`config.mk`:
```
export PLATFORM = asap7
export DESIGN_NAME = lp_esc_receiver
export DESIGN_NICKNAME = d
export VERILOG_FILES = /design/src/rtl/lp_esc_receiver.sv
export SDC_FILE = /design/constraint.sdc
export NUM_CORES = 1
export LEC_CHECK = 0
export ABC_AREA = 1
export BUFFER_PORTS_ARGS = -buffer_cell BUFx2_ASAP7_75t_R
export CAP_MARGIN = 40
export CORE_MARGIN = 2
export CORE_UTILIZATION = 45
export CORNER = TC
export CTS_CLUSTER_DIAMETER = 30
export DETAILED_ROUTE_END_ITERATION = 10
export PLACE_DENSITY = 0.69
export SLEW_MARGIN = 10
export SYNTH_ARGS = -nofsm -noshare
export SYNTH_HDL_FRONTEND = slang
export SYNTH_SLANG_ARGS = --single-unit
export TNS_END_PERCENT = 30
```
`constraint.sdc`:
```
# times in ps, capacitances in fF
create_clock -name i_CLK_100MHZ -period 690 [get_ports i_CLK_100MHZ]
set_input_delay 0 -clock i_CLK_100MHZ [delete_from_list [all_inputs] [get_ports i_CLK_100MHZ]]
set_output_delay 0 -clock i_CLK_100MHZ [all_outputs]
set_load 0.5 [all_outputs]
```
`src/rtl/lp_esc_receiver.sv`:
```
// LP escape-mode receiver for one D-PHY data lane.
// Synchronizes and glitch-filters the Dp/Dn pair, follows the LP state
// sequence, and decodes the escape entry command, LPDT bytes, ULPS and
// reset-trigger.
// Optional build macro: LP_TIMEOUT_EN adds an idle-line watchdog that
// aborts a stalled escape sequence after TIMEOUT_CYC cycles.
//
// state        | meaning
// -------------+-----------------------------------------------------
// ST_STOP      | idle, line LP-11
// ST_ESC1      | LP-10 seen, first step of escape entry
// ST_ESC2      | LP-00 seen after LP-10
// ST_ESC3      | LP-01 seen, waiting for the space that starts the command
// ST_SPACE     | LP-00 between marks
// ST_MARK1     | LP-10 mark (bit 1, or exit mark when followed by LP-11)
// ST_MARK0     | LP-01 mark (bit 0)
// ST_HSWAIT    | HS request seen, waiting for LP-11
// ST_WAIT_STOP | after a protocol error, waiting for LP-11
module lp_esc_receiver #(
  parameter int FILT_CYC    = 4,
  parameter int TIMEOUT_CYC = 2000000
) (
  input  logic       i_CLK_100MHZ,
  input  logic       i_reset,
  input  logic       i_lp_p,
  input  logic       i_lp_n,
  output logic [7:0] o_rx_data,
  output logic       o_rx_valid,
  output logic [7:0] o_cmd,
  output logic       o_cmd_valid,
  output logic       o_lpdt_active,
  output logic       o_ulps_active,
  output logic       o_trigger,
  output logic       o_stop_state,
  output logic       o_err_esc,
  output logic       o_err_sync
);

  typedef enum logic [3:0] {
    ST_STOP, ST_ESC1, ST_ESC2, ST_ESC3, ST_SPACE,
    ST_MARK1, ST_MARK0, ST_HSWAIT, ST_WAIT_STOP
  } state_t;

  typedef enum logic [1:0] {PH_CMD, PH_LPDT, PH_ULPS, PH_IGNORE} phase_t;

  logic [1:0] sync1, sync2;
  logic [1:0] line_f, cand;
  logic [3:0] filt_cnt;
  logic [4:0] filt_cnt_inc;
  logic       f_chg;

  state_t     state, state_n;
  phase_t     phase, phase_n;
  logic [2:0] bit_cnt, cnt_n;
  logic [7:0] shreg, sh_n;
  logic [7:0] data_n, cmd_n, rx_byte;
  logic       lpdt_n, ulps_n, rxv_n, cmdv_n, trig_n, erre_n, errs_n;
  logic       commit, bit_val, abort;
  logic       to_hit;

  // Two-flop synchronizer; the idle line is LP-11
  always_ff @(posedge i_CLK_100MHZ or posedge i_reset) begin
    if (i_reset) begin
      sync1 <= 2'b11;
      sync2 <= 2'b11;
    end else begin
      sync1 <= {i_lp_p, i_lp_n};
      sync2 <= sync1;
    end
  end

  // A new value must be seen on FILT_CYC consecutive samples; a different
  // mismatching value restarts the count with itself as the candidate.
  assign filt_cnt_inc = (sync2 == cand) ? ({1'b0, filt_cnt} + 5'd1) : 5'd1;

  // Glitch filter producing the line state the FSM acts on
  always_ff @(posedge i_CLK_100MHZ or posedge i_reset) begin
    if (i_reset) begin
      line_f   <= 2'b11;
      cand     <= 2'b11;
      filt_cnt <= 4'd0;
      f_chg    <= 1'b0;
    end else begin
      f_chg <= 1'b0;
      if (sync2 == line_f) begin
        filt_cnt <= 4'd0;
      end else if (filt_cnt_inc >= 5'(FILT_CYC)) begin
        line_f   <= sync2;
        cand     <= sync2;
        filt_cnt <= 4'd0;
        f_chg    <= 1'b1;
      end else begin
        cand     <= sync2;
        filt_cnt <= filt_cnt_inc[3:0];
      end
    end
  end

`ifdef LP_TIMEOUT_EN
  localparam int TW = $clog2(TIMEOUT_CYC + 1);
  logic [TW-1:0] to_cnt;
  logic          to_clr;

  assign to_clr = f_chg || (state == ST_STOP) || (state == ST_HSWAIT) || o_ulps_active;
  assign to_hit = !to_clr && (to_cnt == TW'(TIMEOUT_CYC - 1));

  // Idle-line watchdog; restarts on any line activity or in the resting states
  always_ff @(posedge i_CLK_100MHZ or posedge i_reset) begin
    if (i_reset) begin
      to_cnt <= '0;
    end else if (to_clr || to_hit) begin
      to_cnt <= '0;
    end else begin
      to_cnt <= to_cnt + 1'b1;
    end
  end
`else
  // Watchdog compiled out; the FSM waits on the line indefinitely
  assign to_hit = 1'b0 & (TIMEOUT_CYC != 0);
`endif

  // Next-state, bit assembly and output pulse decode
  always_comb begin
    state_n = state;
    phase_n = phase;
    cnt_n   = bit_cnt;
    sh_n    = shreg;
    data_n  = o_rx_data;
    cmd_n   = o_cmd;
    lpdt_n  = o_lpdt_active;
    ulps_n  = o_ulps_active;
    rxv_n   = 1'b0;
    cmdv_n  = 1'b0;
    trig_n  = 1'b0;
    erre_n  = 1'b0;
    errs_n  = 1'b0;
    commit  = 1'b0;
    bit_val = 1'b0;
    abort   = 1'b0;
    rx_byte = 8'd0;

    if (f_chg) begin
      case (state)
        ST_STOP: begin
          case (line_f)
            2'b10: state_n = ST_ESC1;
            2'b01: state_n = ST_HSWAIT;
            2'b00: begin state_n = ST_WAIT_STOP; erre_n = 1'b1; end
            default: ;
          endcase
        end
        ST_ESC1: begin
          case (line_f)
            2'b00: state_n = ST_ESC2;
            2'b11: state_n = ST_STOP;
            default: begin state_n = ST_WAIT_STOP; erre_n = 1'b1; end
          endcase
        end
        ST_ESC2: begin
          case (line_f)
            2'b01: state_n = ST_ESC3;
            2'b11: state_n = ST_STOP;
            default: begin state_n = ST_WAIT_STOP; erre_n = 1'b1; end
          endcase
        end
        ST_ESC3: begin
          case (line_f)
            2'b00: begin state_n = ST_SPACE; phase_n = PH_CMD; cnt_n = 3'd0; end
            2'b11: state_n = ST_STOP;
            default: begin state_n = ST_WAIT_STOP; erre_n = 1'b1; end
          endcase
        end
        ST_SPACE: begin
          case (line_f)
            2'b10: state_n = ST_MARK1;
            2'b01: begin
              if (phase == PH_ULPS) begin
                state_n = ST_WAIT_STOP;
                erre_n  = 1'b1;
                abort   = 1'b1;
              end else begin
                state_n = ST_MARK0;
              end
            end
            default: begin
              // LP-11 straight from a space is not a proper exit
              state_n = ST_STOP;
              abort   = 1'b1;
              if (bit_cnt != 3'd0) errs_n = 1'b1;
              else                 erre_n = 1'b1;
            end
          endcase
        end
        ST_MARK1: begin
          case (line_f)
            2'b00: begin commit = 1'b1; bit_val = 1'b1; state_n = ST_SPACE; end
            2'b11: begin
              state_n = ST_STOP;
              abort   = 1'b1;
              errs_n  = (bit_cnt != 3'd0);
            end
            default: begin state_n = ST_WAIT_STOP; erre_n = 1'b1; abort = 1'b1; end
          endcase
        end
        ST_MARK0: begin
          case (line_f)
            2'b00: begin commit = 1'b1; bit_val = 1'b0; state_n = ST_SPACE; end
            2'b11: begin state_n = ST_STOP; erre_n = 1'b1; abort = 1'b1; end
            default: begin state_n = ST_WAIT_STOP; erre_n = 1'b1; abort = 1'b1; end
          endcase
        end
        ST_HSWAIT, ST_WAIT_STOP: begin
          if (line_f == 2'b11) state_n = ST_STOP;
        end
        default: state_n = ST_WAIT_STOP;
      endcase
    end

    if (commit) begin
      sh_n[bit_cnt] = bit_val;
      cnt_n         = bit_cnt + 3'd1;
      if (bit_cnt == 3'd7) begin
        rx_byte = sh_n;
        case (phase)
          PH_CMD: begin
            cmd_n  = rx_byte;
            cmdv_n = 1'b1;
            case (rx_byte)
              8'h87: begin phase_n = PH_LPDT; lpdt_n = 1'b1; end
              8'h78: begin phase_n = PH_ULPS; ulps_n = 1'b1; end
              8'h46: begin phase_n = PH_IGNORE; trig_n = 1'b1; end
              default: phase_n = PH_IGNORE;
            endcase
          end
          PH_LPDT: begin
            data_n = rx_byte;
            rxv_n  = 1'b1;
          end
          default: ;
        endcase
      end
    end

    if (to_hit) begin
      state_n = ST_WAIT_STOP;
      erre_n  = 1'b1;
      abort   = 1'b1;
    end

    if (abort) begin
      lpdt_n = 1'b0;
      ulps_n = 1'b0;
      cnt_n  = 3'd0;
      sh_n   = 8'd0;
    end
  end

  // FSM, shift register and registered outputs
  always_ff @(posedge i_CLK_100MHZ or posedge i_reset) begin
    if (i_reset) begin
      state         <= ST_STOP;
      phase         <= PH_CMD;
      bit_cnt       <= 3'd0;
      shreg         <= 8'd0;
      o_rx_data     <= 8'd0;
      o_rx_valid    <= 1'b0;
      o_cmd         <= 8'd0;
      o_cmd_valid   <= 1'b0;
      o_lpdt_active <= 1'b0;
      o_ulps_active <= 1'b0;
      o_trigger     <= 1'b0;
      o_err_esc     <= 1'b0;
      o_err_sync    <= 1'b0;
    end else begin
      state         <= state_n;
      phase         <= phase_n;
      bit_cnt       <= cnt_n;
      shreg         <= sh_n;
      o_rx_data     <= data_n;
      o_rx_valid    <= rxv_n;
      o_cmd         <= cmd_n;
      o_cmd_valid   <= cmdv_n;
      o_lpdt_active <= lpdt_n;
      o_ulps_active <= ulps_n;
      o_trigger     <= trig_n;
      o_err_esc     <= erre_n;
      o_err_sync    <= errs_n;
    end
  end

  assign o_stop_state = (state == ST_STOP) && (line_f == 2'b11);

endmodule

```
==> impl_metrics.env, run 1 <==
export IMPL_status="complete, no violations"
export IMPL_fin_crit_ps=361
export IMPL_fillers=544
export IMPL_path_class="flip-flop to flip-flop"
export IMPL_syn_instance_count=334
export IMPL_fin_nets=421
export IMPL_synth_top_cells_by_area="DFFASRHQNx1 (43%), NOR2x1 (8.0%), AOI21x1 (6.5%)"
export IMPL_cp_required_ps=733
export IMPL_overflow=0
export IMPL_die_h_um=14.0
export IMPL_start_util_pct=46.5
export IMPL_syn_cell_area_um2=44.9
export IMPL_design_portCount=28
export IMPL_post_cts_setup_buffer_count=0
export IMPL_htree_levels=2
export IMPL_max_slew_margin_pct=24.1
export IMPL_wl_per_cell_um=1.61
export IMPL_core_um2=96.6
export IMPL_synth_main_ff_cell="DFFASRHQNx1"
export IMPL_fin_worst_skew_ps=7.00
export IMPL_cts_hold_buf=11
export IMPL_finalCritPeriodShare_pct=52.3
export IMPL_tritoncts="built"
export IMPL_finalMaxSlewViolations=0
export IMPL_syn_area_per_cell_um2=0.134
export IMPL_synth_largest_area_cell="DFFASRHQNx1"
export IMPL_crit_path_end_kind="flip-flop"
export IMPL_irDropWorstVdd_mv=1.74
export IMPL_clock_latency_ps=59
export IMPL_vias_per_cell=6.14
export IMPL_hp_class="primary input to async pin"
export IMPL_synth_common_cells="DFFASRHQNx1 (51), INVx1 (48), NOR2x1 (41), AO21x1 (33), NAND2x1 (33)"
export IMPL_startpoint_type="flip-flop"
export IMPL_dp_hpwl_um=590
export IMPL_num_vias=3011
export IMPL_place_gp_congestion=0.581
export IMPL_hold_violations=0
export IMPL_place_area_um2=50.0
export IMPL_drt_first_pass_iters=4
export IMPL_ys_types=32
export IMPL_final_area_um2=51.5
export IMPL_synth_top_cell_area_share_pct=43.0
export IMPL_die_area_um2=196
export IMPL_grt_pass1_wl_mm=1.36
export IMPL_synth_most_common_cell="DFFASRHQNx1"
export IMPL_stdcell_count=490
export IMPL_clk_path_buf_depth=2
export IMPL_p_total_uw=214
export IMPL_p_leak_nw=37.8
export IMPL_numPortBuffers=27
export IMPL_drc=0
export IMPL_p_per_area_mw_per_mm2=4150
export IMPL_rsz0062_at_grt="false"
export IMPL_synthToLayoutAreaGrowth_pct=14.6
export IMPL_final_setup_tns_ps=0
export IMPL_cp_arrival_ps=404
export IMPL_clkTransAtPathRegs_ps=44
export IMPL_dp_cells=471
export IMPL_async_reset_ff_share_pct=100
export IMPL_tightest_slew_ps=243
export IMPL_drv_cap=0
export IMPL_cts_inserted_buffers=5
export IMPL_max_freq_mhz=2770
export IMPL_finalSetupViolCount=0
export IMPL_yosys_warnings=1
export IMPL_fp_dieW_um=14.0
export IMPL_diodes=0
export IMPL_drt_iter0_drc=72
export IMPL_ant_nets=0
export IMPL_wirelength_um=787
export IMPL_drive_gt1_share_pct=19.9
export IMPL_worst_path_max_fanout=17
export IMPL_grt_usage_pct=5.18
export IMPL_grt_pass1_vias=2818
export IMPL_grt_max_degree=52
export IMPL_ys_seq_area_share_pct=43.0
export IMPL_root_buffer="BUFx2"
export IMPL_cts_resized=0
export IMPL_yosys_register_bits=51
export IMPL_clock_sinks=51
export IMPL_rows=36
[cell families after synthesis]
group	Yosys count	synth area share, %
other cells	1	0.0974
compound gates	84	19.8
flops	51	43.0
simple gates	128	27.1
buf+inv	65	8.15
xor+xnor	5	1.79
[through the flow]
step / util [%] / hold WS [ps] / worst slack, ps
2_1_floorplan: - / -10.4 / 381
3_3_place_gp: 51.8 / 5.49 / 344
3_5_place_dp: 51.8 / 5.52 / 337
4_1_cts: 53.3 / 8.89 / 332
5_1_grt: 53.3 / 8.59 / 317
6_report: 53.3 / 4.67 / 329
[registers in the layout, summed over array words and instances (netlist names), 2 cells and up]
| name | count |
|---|---|
| bit_cnt | 3 |
| cand | 2 |
| filt_cnt | 2 |
| line_f | 2 |
| o_cmd | 8 |
| o_rx_data | 8 |
| phase | 2 |
| shreg | 8 |
| state | 4 |
| sync1 | 2 |
| sync2 | 2 |
[metal layers]
metal,track usage (%),up-vias,wire (µm)
M2,12.6,1662,325
M4,1.54,17,61
M5,0.972,0,8
M1,-,1181,-
M6,0,0,0
M7,0,-,0
M3,10.0,151,391
[report_power, final]
group | internal, mW | leakage, nW | switching, mW
Clock | 0.0147 | 0.776 | 0.0278
Sequential | 0.0654 | 7.50 | 0.0139
Combinational | 0.0372 | 29.5 | 0.0547
Total | 0.117 | 37.8 | 0.0964
[path summary, 6_finish.rpt]
| kind | startpoint | end | slack, ps | cells after the start |
|---|---|---|---|---|
| min | i_reset | filt_cnt[0] | 5 | 3 |
| min in group i_CLK_100MHZ | i_lp_p | sync1[1] | 19 | 6 |
| max in group asynchronous | i_reset | line_f[0] | 594 | 3 |
| min reg2reg | sync1[1] | sync2[1] | 44 | 1 |
| max | state[0] | o_rx_data[7] | 329 | 7 |
| max reg2reg | state[0] | o_rx_data[7] | 329 | 7 |
[critical path, stage by stage, from the launching register on]
cell	delay [ps]
DFFASRHQNx1	94
INVx2	33
NOR2x1	18
OA21x2	37
NAND2x2	36
NOR2x2	38
NAND2x2	50
AO21x2	36
[cells in the final DEF (no fill, tap or decap), types with 7 or more instances in the layout]
master       instances
DFFASRHQNx1         51
TIEHIx1             51
INVx1               47
BUFx2               44
NOR2x1              41
NAND2x1             33
AO21x1              33
AOI21x1             25
AND3x1              22
OAI21x1             13
OR3x1                7
[area by class of cell]
class / instances / area (µm²) / area share, %
Multi-Input combinational cell: 217 / 21.9 / 42.5
Sequential cell: 51 / 19.3 / 37.5
Timing Repair Buffer: 38 / 2.77 / 5.38
Inverter: 53 / 2.46 / 4.78
Tie cell: 51 / 2.23 / 4.33
Tap cell: 72 / 2.10 / 4.08
Clock buffer: 7 / 0.612 / 1.19
Clock inverter: 1 / 0.102 / 0.198
No activity file was read; power rests on OpenSTA's default activity.
==> run 2, diff against run 1 <==
ABC_AREA = 0   (was 1)
PLACE_DENSITY = 0.71   (was 0.69)
clock period = 330 ps   (was 690 ps; I/O delays follow)
==> impl_metrics.env, run 2 <==
export IMPL_synth_top_cell_area_share_pct=44.5
export IMPL_r2r_end="o_trigger"
export IMPL_multi_input_comb_area_um2=20.0
export IMPL_path_class="flip-flop to flip-flop"
export IMPL_top_regs="o_cmd (8), o_rx_data (8), shreg (8)"
export IMPL_clk_path_buf_depth=2
export IMPL_start_util_pct=47.3
export IMPL_reg2reg_from="state[0]"
export IMPL_layout_common_cells="DFFASRHQNx1 (51), TIEHIx1 (51), BUFx2 (47), INVx1 (43), NAND2x1 (36)"
export IMPL_fin_crit_ps=322
export IMPL_design_portCount=28
export IMPL_syn_area_per_cell_um2=0.140
export IMPL_syn_cell_area_um2=43.4
export IMPL_slowest_stage="DFFASRHQNx1"
export IMPL_crit_top_cell="OR5x1"
export IMPL_synthToLayoutAreaGrowth_pct=20.5
export IMPL_p_leak_nw=42.0
export IMPL_max_stage_delay_ps=79
export IMPL_tightest_slew_ps=140
export IMPL_cp_required_ps=372
export IMPL_grt_max_degree=43
export IMPL_hp_class="primary input to async pin"
export IMPL_root_buffer="BUFx2"
export IMPL_yosys_register_bits=51
export IMPL_fin_worst_skew_ps=7.12
export IMPL_ff2ff_path_depth=7
export IMPL_status="complete, no violations"
export IMPL_async_reset_ff_share_pct=100
export IMPL_synth_common_cells="DFFASRHQNx1 (51), INVx1 (44), NAND2x1 (36), OA21x2 (28), AND3x1 (16)"
export IMPL_hold_violations=0
export IMPL_path_depth=7
export IMPL_cp_top_family="simple AND/OR/NAND/NOR gates"
export IMPL_synth_largest_area_cell="DFFASRHQNx1"
export IMPL_synth_main_ff_cell="DFFASRHQNx1"
export IMPL_p_per_area_mw_per_mm2=10800
export IMPL_ff2ff_setup_slack_ps=8
export IMPL_fin_util_pct=56.9
export IMPL_numPortBuffers=27
export IMPL_vias_per_cell=6.28
export IMPL_grt_pass1_wl_mm=1.35
export IMPL_die_h_um=13.8
export IMPL_cp_arrival_ps=365
export IMPL_htree_levels=2
export IMPL_dp_hpwl_um=618
export IMPL_drv_cap=0
export IMPL_irDropWorstVdd_mv=3.16
export IMPL_crit_path_end_kind="flip-flop"
export IMPL_fin_nets=427
export IMPL_core_um2=91.9
export IMPL_grt_pass1_vias=2857
export IMPL_stdcell_count=494
export IMPL_clock_latency_ps=58
export IMPL_finalCritPeriodShare_pct=97.7
export IMPL_drc=0
export IMPL_dp_cells=467
export IMPL_fp_dieW_um=13.8
export IMPL_cp_num_buf_inv=3
export IMPL_finalSetupViolCount=0
export IMPL_die_area_um2=191
export IMPL_worst_path_max_fanout=14
export IMPL_final_setup_tns_ps=0
export IMPL_tritoncts="built"
export IMPL_wirelength_um=832
export IMPL_ys_seq_area_share_pct=44.5
export IMPL_ant_nets=0
export IMPL_cts_inserted_buffers=5
export IMPL_finalMaxSlewViolations=0
export IMPL_drive_gt1_share_pct=37.0
export IMPL_max_slew_margin_pct=56.2
export IMPL_wl_per_cell_um=1.68
export IMPL_synth_top_cells_by_area="DFFASRHQNx1 (45%), NAND2x1 (7.3%), OA21x2 (6.6%)"
export IMPL_clkTransAtPathRegs_ps=46
export IMPL_yosys_warnings=1
export IMPL_rsz0062_at_grt="false"
export IMPL_drt_first_pass_iters=5
export IMPL_rows=35
export IMPL_layout_area_seq_um2=19.3
export IMPL_place_gp_congestion=0.563
export IMPL_synth_most_common_cell="DFFASRHQNx1"
export IMPL_drt_iter0_drc=55
export IMPL_clock_sinks=51
export IMPL_max_freq_mhz=3100
export IMPL_overflow=0
export IMPL_syn_instance_count=311
export IMPL_ys_types=36
export IMPL_fillers=535
export IMPL_diodes=0
export IMPL_grt_usage_pct=5.20
export IMPL_startpoint_type="flip-flop"
export IMPL_num_vias=3101
export IMPL_worstPathCellList="XOR2x1, INVx1, OR5x1, OR5x1, BUFx3, INVx5, AND3x1"
-- run 2: cell types whose count changed in the layout (fill, tap and decap cells not counted), moves of 7 or more --
cell     before  now
OA21x2        6   28
OA211x2       1   13
AND4x1        2    9
OR2x2         0   12
AOI21x1      25    6
OAI21x1      13    2
NOR2x1       41   13
BUFx3         0   30
AO21x1       33   15
-- run 2: worst register-to-register path, delay by kind of cell (launching register included) --
family / cells / stage delay (ps)
DFF: 1 / 79
and+or+nand+nor: 3 / 141
xor gates and xnor gates: 1 / 31
buffers and inverters: 3 / 56
-- run 2: through the flow --
step	setup slack (ps)	hold WS [ps]	power, mW	cell area, µm²
final	7.55	10.8	0.564	52.3
after global routing	0.240	8.96	0.586	52.3
after CTS	3.95	10.5	0.546	51.8
after detailed placement	9.46	5.55	0.466	50.2
after global placement	14.6	5.45	0.463	50.2
after floorplan	2.49	-10.4	0.413	45.6
-- run 2: worst max-delay path by stage --
stage,from,to,slack (ps)
after CTS,line_f[0],o_lpdt_active,4
after global routing,state[0],o_ulps_active,0.2
final,state[0],o_trigger,8
after floorplan,state[0],o_rx_data[0],2
after global placement,line_f[0],o_lpdt_active,15
after detailed placement,line_f[0],o_lpdt_active,9
-- run 2: cell families (layout without fill, tap and decap cells) --
group | count (synthesis) | after routing | share of synthesized area (%)
AO/OA/AOI/OAI | 76 | 76 | 20.0
flip-flops | 51 | 51 | 44.5
XOR/XNOR | 6 | 6 | 2.25
AND/OR/NAND/NOR | 112 | 112 | 23.7
other | 1 | 51 | 0.101
buffers and inverters | 65 | 128 | 9.44
-- run 2: timing repair --
action / 4_1_cts / 5_1_grt
setup buffers: 0 / 5
resized for setup: 0 / 2
endpoints found under the setup margin: 0 / 2
hold buffers: 14 / 0
endpoints found under the hold margin: 11 / 0
-- run 2: cell type report --
type | count | share of cell area (%)
Clock inverter | 2 | 0.279
Clock buffer | 6 | 0.836
Inverter | 46 | 4.01
Tie cell | 51 | 4.27
Tap cell | 70 | 3.90
Timing Repair Buffer | 74 | 11.6
Sequential cell | 51 | 37.0
Multi-Input combinational cell | 194 | 38.2
-- run 2: where the power goes --
group	total, mW	internal [mW]	switching (mW)	leakage, nW
registers	0.176	0.151	0.0247	7.61
logic	0.309	0.156	0.152	33.8
clock network	0.0795	0.0212	0.0583	0.563
-- run 2: per-layer routing --
layer	share of wire, %	global-route usage, %	wire length [µm]	up-vias
M7	0	0	0	-
M2	40	11.5	332	1732
M6	0	0	0	0
M5	1.2	0.793	10	0
M3	52	11.2	434	141
M4	6.5	1.51	54	18
M1	-	-	-	1210
